==> src/rtl/alu_bist_controller_if.sv <==
// ALU operand/result bus between the BIST controller (master) and the ALU (slave).
interface alu_bist_controller_if #(
    parameter int unsigned WIDTH = 4
);
    logic [WIDTH-1:0] a;
    logic [WIDTH-1:0] b;
    logic             select;  // 1 = add, 0 = subtract
    logic [WIDTH-1:0] result;
    logic             zero;

    modport master (
        output a,
        output b,
        output select,
        input  result,
        input  zero
    );

    modport slave (
        input  a,
        input  b,
        input  select,
        output result,
        output zero
    );
endinterface

==> src/rtl/alu_bist_controller.sv <==
// Built-in self-test driver for the add/subtract ALU: sweeps every {select, A, B} vector,
// compares the ALU against a reference model and reports pass, error count and first failure.
module alu_bist_controller #(
    parameter int unsigned WIDTH = 4,
    parameter int unsigned ERR_W = 10
) (
    input  logic                  clk,
    input  logic                  reset,
    input  logic                  start,
    alu_bist_controller_if.master alu,
    output logic                  busy,
    output logic                  done,
    output logic                  pass,
    output logic [ERR_W-1:0]      err_count,
    output logic [2*WIDTH:0]      first_fail
);
    localparam int unsigned VW = 2 * WIDTH + 1;
    localparam logic [VW-1:0]    VLast  = '1;
    localparam logic [ERR_W-1:0] ErrMax = '1;

    typedef enum logic [1:0] {StIdle, StDrive, StCheck, StDone} state_t;

    state_t           state;
    logic [VW-1:0]    v;
    logic [WIDTH-1:0] v_a;
    logic [WIDTH-1:0] v_b;
    logic             v_sel;
    logic [WIDTH-1:0] exp_out;
    logic             exp_zero;
    logic             mismatch;
    logic             launch;

    // Reference model for the vector under test and the run-launch decision.
    always_comb begin
        v_sel    = v[VW-1];
        v_a      = v[2*WIDTH-1:WIDTH];
        v_b      = v[WIDTH-1:0];
        exp_out  = v_sel ? (v_a + v_b) : (v_a - v_b);
        exp_zero = (exp_out == '0);
        mismatch = (alu.result != exp_out) || (alu.zero != exp_zero);
        // The first DONE cycle still has busy high while results are finalised, so a start
        // arriving then is ignored like any other start during the run.
        launch   = start && ((state == StIdle) || ((state == StDone) && !busy));
    end

    // Test sequencer with registered outputs.
    always_ff @(posedge clk) begin
        if (reset) begin
            state      <= StIdle;
            v          <= '0;
            alu.a      <= '0;
            alu.b      <= '0;
            alu.select <= 1'b0;
            busy       <= 1'b0;
            done       <= 1'b0;
            pass       <= 1'b0;
            err_count  <= '0;
            first_fail <= '0;
        end else if (launch) begin
            state      <= StDrive;
            v          <= '0;
            busy       <= 1'b1;
            done       <= 1'b0;
            pass       <= 1'b0;
            err_count  <= '0;
            first_fail <= '0;
        end else begin
            unique case (state)
                StIdle: begin
                    state <= StIdle;
                end
                StDrive: begin
                    alu.a      <= v_a;
                    alu.b      <= v_b;
                    alu.select <= v_sel;
                    state      <= StCheck;
                end
                StCheck: begin
                    if (mismatch) begin
                        if (err_count != ErrMax) begin
                            err_count <= err_count + 1'b1;
                        end
                        if (err_count == '0) begin
                            first_fail <= v;
                        end
                    end
                    if (v == VLast) begin
                        state <= StDone;
                    end else begin
                        v     <= v + 1'b1;
                        state <= StDrive;
                    end
                end
                StDone: begin
                    // Finalise once, using the count that includes the last vector.
                    if (busy) begin
                        busy <= 1'b0;
                        done <= 1'b1;
                        pass <= (err_count == '0);
                    end
                end
                default: state <= StIdle;
            endcase
        end
    end
endmodule

==> src/flat_wrapper.sv <==
// flat-port wrapper written by rule: the top's interface ports become plain ports
module alu_bist_controller_flat 
#(
    parameter int unsigned WIDTH = 4,
    parameter int unsigned ERR_W = 10
)
  (clk, reset, start, busy, done, pass, err_count, first_fail, alu_a, alu_b, alu_select, alu_result, alu_zero);
  alu_bist_controller_if #(.WIDTH(WIDTH)) alu_i ();
  input  logic clk;
  input  logic reset;
  input  logic start;
  output logic busy;
  output logic done;
  output logic pass;
  output logic [ERR_W-1:0] err_count;
  output logic [2*WIDTH:0] first_fail;
  output wire logic [$bits(alu_i.a)-1:0] alu_a;
  output wire logic [$bits(alu_i.b)-1:0] alu_b;
  output wire logic [$bits(alu_i.select)-1:0] alu_select;
  input wire logic [$bits(alu_i.result)-1:0] alu_result;
  input wire logic [$bits(alu_i.zero)-1:0] alu_zero;
  assign alu_a = alu_i.a;
  assign alu_b = alu_i.b;
  assign alu_select = alu_i.select;
  assign alu_i.result = alu_result;
  assign alu_i.zero = alu_zero;
  alu_bist_controller #(.WIDTH(WIDTH), .ERR_W(ERR_W)) u_core (.clk(clk), .reset(reset), .start(start), .alu(alu_i), .busy(busy), .done(done), .pass(pass), .err_count(err_count), .first_fail(first_fail));
endmodule
==> config.mk <==
export PLATFORM = ihp-sg13g2
export DESIGN_NAME = alu_bist_controller_flat
export DESIGN_NICKNAME = d
export VERILOG_FILES = /design/src/rtl/alu_bist_controller_if.sv /design/src/rtl/alu_bist_controller.sv /design/src/flat_wrapper.sv
export SDC_FILE = /design/constraint.sdc
export NUM_CORES = 1
export LEC_CHECK = 0
export BUFFER_PORTS_ARGS = -buffer_cell sg13g2_buf_2
export CAP_MARGIN = 20
export CORE_ASPECT_RATIO = 0.8
export CORE_UTILIZATION = 31
export DETAILED_ROUTE_END_ITERATION = 8
export PLACE_DENSITY_LB_ADDON = 0.2
export SLEW_MARGIN = 40
export SYNTH_ARGS = -nofsm -noshare
export SYNTH_HDL_FRONTEND = slang
export SYNTH_SLANG_ARGS = --single-unit
==> constraint.sdc <==
create_clock -name clk -period 1.51 [get_ports clk]
set_clock_uncertainty 0.05 [all_clocks]
set_input_delay 0.0755 -clock clk [delete_from_list [all_inputs] [get_ports clk]]
set_output_delay 0.0755 -clock clk [all_outputs]
set_load 0.05 [all_outputs]
==> results.ini, run 1 <==
[setup_path]
arrival_ns = 1.65
crit_type = reg -> reg
r2r_cells = 8
endpoint_kind = flip-flop
worst-path-max-fanout = 6
worstPathRequired_ns = 1.49
startpoint_type = flip-flop

[sta]
hold_viol_final = 0
maxSlewViolCount = 0
grt_setup_unrepaired = true
slew-limit-headroom = 0.854
tns_ns = -2.48
fin_hold_ws_ns = 0.0696
fin_crit_sh = 1.11
min_period_ns = 1.67
setup_viol = 19
drv_fanout = 0
tightestPinTransition_ns = 0.366
clock.fmax_mhz = 599
setup_ws_ns = -0.159

[placement]
pre_cts_ws_ns = -0.197
dpl_cell_area_mm2 = 0.00604
gp_congestion = 0.454
dp.cells = 461
port_buffers = 38
hpwl_mm = 8.35

[detailed_routing]
wl_mm = 10.9
vias = 2737
drc = 0
metal3_length_mm = 5.35
route.layer.metal2.wl_mm = 5.22
first_iter_violations = 141
firstDrtPassIters = 4
wl_per_cell_um = 22.4
highest_layer = Metal4
dr_wl_metal4_um = 307
ant_nets = 0
vias_per_cell = 5.64

[die]
taps = 0
rows = 29
initial_core_util = 0.322
core_region_area_mm2 = 0.0155
ioPinCount = 39
die_y_um = 148
fp.dieW_um = 177
die-area_mm2 = 0.0262

[logic_synthesis]
netlist_area_mm2 = 0.00498
yosys-top-cells-area = dfrbpq_1 41%, a21oi_1 6.9%, nand2_1 5.3%
synth_top_cell_by_area = dfrbpq_1
yosysTopAreaCellShare = 0.414
synth_warnings = 1
yosysMostFrequentCell = dfrbpq_1
yosysSeqAreaShare = 0.414
synth_area_per_cell_um2 = 14.9
syn_inst = 333
ys_ff_latch = 42
ys_types = 35
ys_dominant_reg_cell = dfrbpq_1
ys_top_cells_by_count = 42 x dfrbpq_1, 38 x a21oi_1, 36 x nand2_1

[final_layout]
fin_nets = 489
fin_cells = 485
post_route_cells_drive_above_1_share = 0.231
multiInputGateArea_mm2 = 0.00274
syn_to_final_growth_pct = 31.8
seq_area_mm2 = 0.00208
diodes = 0
n_fill_cell = 1013
final_cell_area_mm2 = 0.00656

[hold_path]
worst_hold_path_type = in -> reg
holdPathStages = 3

[cts]
numCtsBuffers = 9
htreeDepth = 3
tritoncts = built
insertion_delay_ns = 0.17
cts_root_buf = buf_8
clock_sinks = 42
cts_buffer_depth = 2
path_clk_slew_ns = 0.03

[power_and_ir_drop]
p_leak_nw = 578
vdd_ir_drop_max_mv = 4.35
power.density_mw_per_mm2 = 377

[global_routing]
grt_first_pass_wirelength_mm = 17.1
gr-total-overflow = 0
grt_max_degree = 9
globalRouteTotalUtil = 0.0569
antenna_found_initial = 0
grt_pass1_vias = 2784

[run]
cap_violations = 0

[outcome]
violations = negative setup slack
status = complete, but fails checks

## critical path, stage by stage (launching register included)
cell	delay [ns]
dfrbpq_2	0.20
or2_1	0.12
a21o_1	0.12
a22oi_1	0.15
mux2_1	0.14
and4_2	0.26
buf_2	0.13
mux2_1	0.20
nor4_2	0.16
## final cells by class
| class | count | area share |
|---|---|---|
| tie | 42 | 0.0465 |
| inverter | 9 | 0.00747 |
| clock inverter | 6 | 0.00498 |
| multi-input combinational | 256 | 0.418 |
| clock buffer | 9 | 0.0324 |
| sequential | 42 | 0.317 |
| timing repair buffer | 121 | 0.174 |
## stage by stage
step | util | power (mW)
2_1_floorplan | - | 1.64
3_3_place_gp | 0.391 | 1.69
3_5_place_dp | 0.391 | 1.69
4_1_cts | 0.412 | 2.47
5_1_grt | 0.424 | 2.55
6_report | 0.424 | 2.47
## path summary, 6_finish.rpt
check | from | endpoint | slack (ns)
worst max-delay path | u_core.v[5]$_SDFFE_PP0P_ | u_core.err_count[3]$_SDFFE_PP0P_ | -0.16
worst max register to register | u_core.v[5]$_SDFFE_PP0P_ | u_core.err_count[3]$_SDFFE_PP0P_ | -0.16
worst min register to register | u_core.done$_SDFFE_PP0P_ | u_core.done$_SDFFE_PP0P_ | 0.24
worst min-delay path | start | u_core.state[0]$_SDFFE_PP0P_ | 0.07
## sequential cells by signal, summed over array words and instances (netlist names)
| register | count |
|---|---|
| u_core.first_fail | 9 |
| u_core.alu.b | 4 |
| u_core.busy | 1 |
| u_core.pass | 1 |
| u_core.alu.select | 1 |
| u_core.state | 2 |
| u_core.done | 1 |
| u_core.v | 9 |
| u_core.err_count | 10 |
| u_core.alu.a | 4 |
## placed cells by master (no fill, tap or decap), types with 3 or more instances in the layout
cell       n
nor3_1    12
xnor2_1   16
nor4_2     4
nor3_2    10
nand2_1   36
and4_1     5
dfrbpq_2  11
or2_1      5
xor2_1     3
nand3_1   26
nor4_1     6
nand2b_1   5
mux2_1     9
tiehi     42
inv_1     15
nor2b_1    3
nor2_1    22
a21oi_1   31
buf_8     19
a21oi_2    9
a221oi_1   3
dfrbpq_1  31
buf_2     49
mux2_2     4
buf_1     61
and3_1     4
o21ai_1   17
and2_1     9
nand4_1    5
## report_power, final
group          total (mW)  internal, mW  switching, mW
Sequential           1.52          1.52        0.00349
Clock               0.770         0.450          0.319
Combinational       0.180        0.0783          0.101
Total                2.47          2.04          0.424
## kinds of logic after synthesis
family,count (synthesis),share of synthesized area
AO/OA/AOI/OAI,65,0.127
XOR/XNOR,19,0.0554
buffers and inverters,34,0.0638
flip-flops,42,0.414
multiplexers,13,0.0474
other,1,0.00146
AND/OR/NAND/NOR,159,0.291
## what timing repair did
action                                 in CTS  in global routing
setup buffers                               3                  6
resized for setup                          15                 23
endpoints found under the hold margin       2                  0
setup endpoints to repair                  19                 20
hold buffers                                1                  0
pin swaps                                  13                 19
## metal layers
layer | vias to the layer above | GRT usage
Metal5 | - | 0
Metal4 | 0 | 0
Metal3 | 61 | 0.102
Metal2 | 1217 | 0.128
Metal1 | 1459 | -
(Power assumes the default switching activity.)
==> run 2: changes to the inputs <==
Settings changed: CELL_PAD_IN_SITES_DETAIL_PLACEMENT set to 1, CELL_PAD_IN_SITES_GLOBAL_PLACEMENT set to 2, CORE_UTILIZATION 31 to 34, CTS_CLUSTER_SIZE set to 4.
==> results.ini, run 2 (same netlist as run 1, synthesis figures left out) <==
[die]
die_y_um = 143
ioPinCount = 39
initial_core_util = 0.349
fp.dieW_um = 170
die-area_mm2 = 0.0244
core_region_area_mm2 = 0.0143
taps = 0
rows = 28

[setup_path]
slowest_stage = and4_2
startpoint_type = flip-flop
timing.rr.start = u_core.v[4]$_SDFFE_PP0P_
arrival_ns = 1.73
path_delay_family = compound AO/OA/AOI/OAI gates
worst-r2r-setup-slack_ns = -0.16
slowest_delay_ns = 0.24
worst-path-max-fanout = 8
r2r_cells = 11
crit_type = reg -> reg
path_buf_inv = 3
cp-startpoint = u_core.v[4]$_SDFFE_PP0P_
cp.depth = 11
reg2reg_to = u_core.first_fail[0]$_SDFFE_PP0P_
endpoint_kind = flip-flop
worstPathRequired_ns = 1.57
crit_chain = or2_1, buf_2, a21oi_2, buf_1, o21ai_1, a22oi_1, and4_2, mux2_2, buf_8, o21ai_1, a21oi_1
path_common_cell = o21ai_1
endpoint = u_core.first_fail[0]$_SDFFE_PP0P_

[cts]
insertion_delay_ns = 0.24
path_clk_slew_ns = 0.05
cts_buffer_depth = 2
tritoncts = built
cts_root_buf = buf_4
numCtsBuffers = 9
htreeDepth = 3
clock_sinks = 42

[detailed_routing]
vias = 2710
wl_mm = 11.9
drc = 0
dr_wl_metal4_um = 41
vias_per_cell = 5.51
firstDrtPassIters = 4
route.layer.metal2.wl_mm = 6.16
ant_nets = 0
first_iter_violations = 115
wl_per_cell_um = 24.1
metal3_length_mm = 5.65

[global_routing]
globalRouteTotalUtil = 0.0688
antenna_found_initial = 0
grt_max_degree = 9
grt_first_pass_wirelength_mm = 18.8
gr-total-overflow = 0
grt_pass1_vias = 2991

[final_layout]
diodes = 0
final_cell_mix = 62 x buf_1, 55 x buf_2, 42 x tiehi
n_fill_cell = 1045
mostFrequentLayoutCell = buf_1
regMostFlops = u_core.err_count
largest_reg_flops = 10
post_route_cells_drive_above_1_share = 0.244
multiInputGateArea_mm2 = 0.00277
syn_to_final_growth_pct = 31.6
fin_nets = 496
largestRegisters = u_core.err_count x10, u_core.first_fail x9, u_core.v x9
seq_area_mm2 = 0.00207

[power_and_ir_drop]
vdd_ir_drop_max_mv = 4.13
p_leak_nw = 464
finalPower_mw = 2.21
power.density_mw_per_mm2 = 338

[sta]
fin_crit_sh = 1.11
clock.fmax_mhz = 599
hold_viol_final = 0
tightestPinTransition_ns = 0.291
tns_ns = -2.65
fin_hold_ws_ns = 0.0594
setup_viol = 19
maxSlewViolCount = 0
drv_fanout = 0
grt_setup_unrepaired = true
min_period_ns = 1.67
slew-limit-headroom = 0.884
setup_ws_ns = -0.160

[placement]
port_buffers = 38
hpwl_mm = 9.01
gp_congestion = 0.495

[hold_path]
min_from = start
worst_hold_path_type = in -> reg
holdPathStages = 4

[outcome]
violations = negative setup slack
status = complete, but fails checks

[run]
cap_violations = 0

-- run 2: through the flow --
| stage | setup WS, ns | area [µm²] | instances | utilization |
|---|---|---|---|---|
| 2_1_floorplan | -0.0821 | 5340 | 374 | - |
| 3_3_place_gp | -0.182 | 5990 | 453 | 0.420 |
| 3_5_place_dp | -0.196 | 5990 | 453 | 0.420 |
| 4_1_cts | -0.150 | 6430 | 483 | 0.451 |
| 5_1_grt | -0.269 | 6550 | 492 | 0.459 |
| 6_report | -0.160 | 6550 | 492 | 0.459 |
-- run 2: layout make-up --
cell class / instances / share of cell area
Clock buffer: 9 / 0.0200
Clock inverter: 6 / 0.00499
Inverter: 9 / 0.00748
Multi-Input combinational cell: 256 / 0.423
Sequential cell: 42 / 0.317
Tie cell: 42 / 0.0466
Timing Repair Buffer: 128 / 0.181
-- run 2: worst min path at each step --
stage and end:
5_1_grt u_core.busy$_SDFFE_PP0P_, 3_3_place_gp u_core.alu.a[3]$_SDFFE_PP0P_, 4_1_cts u_core.busy$_SDFFE_PP0P_, 2_1_floorplan u_core.alu.a[0]$_SDFFE_PP0P_, 3_5_place_dp u_core.state[0]$_SDFFE_PP0P_, 6_report u_core.busy$_SDFFE_PP0P_
-- run 2: routing by layer --
metal | up-vias | share of wire | GRT usage
Metal1 | 1469 | - | -
Metal2 | 1229 | 0.52 | 0.162
Metal3 | 12 | 0.48 | 0.118
Metal4 | 0 | 0.0035 | 0
Metal5 | - | 0 | 0
-- run 2: power by group --
group          total, mW  switching (mW)  internal, mW
clock network      0.516           0.284         0.231
registers           1.51         0.00455          1.51
logic              0.185           0.106        0.0783
total               2.21           0.394          1.82
-- run 2: timing repair --
item                       4_1_cts  5_1_grt
pin swaps                       26       20
setup endpoints to repair       19       19
setup buffers                   13       10
hold endpoints to repair         3        0
hold buffers                     2        0
resized for setup               29       13
-- run 2: worst reg2reg max path, delay by kind of cell (launching register included) --
kind | cells | stage delay (ns)
and+or+nand+nor | 2 | 0.37
DFF | 1 | 0.21
buffers and inverters | 3 | 0.27
AOI/OAI and AO/OA | 5 | 0.44
muxes | 1 | 0.22
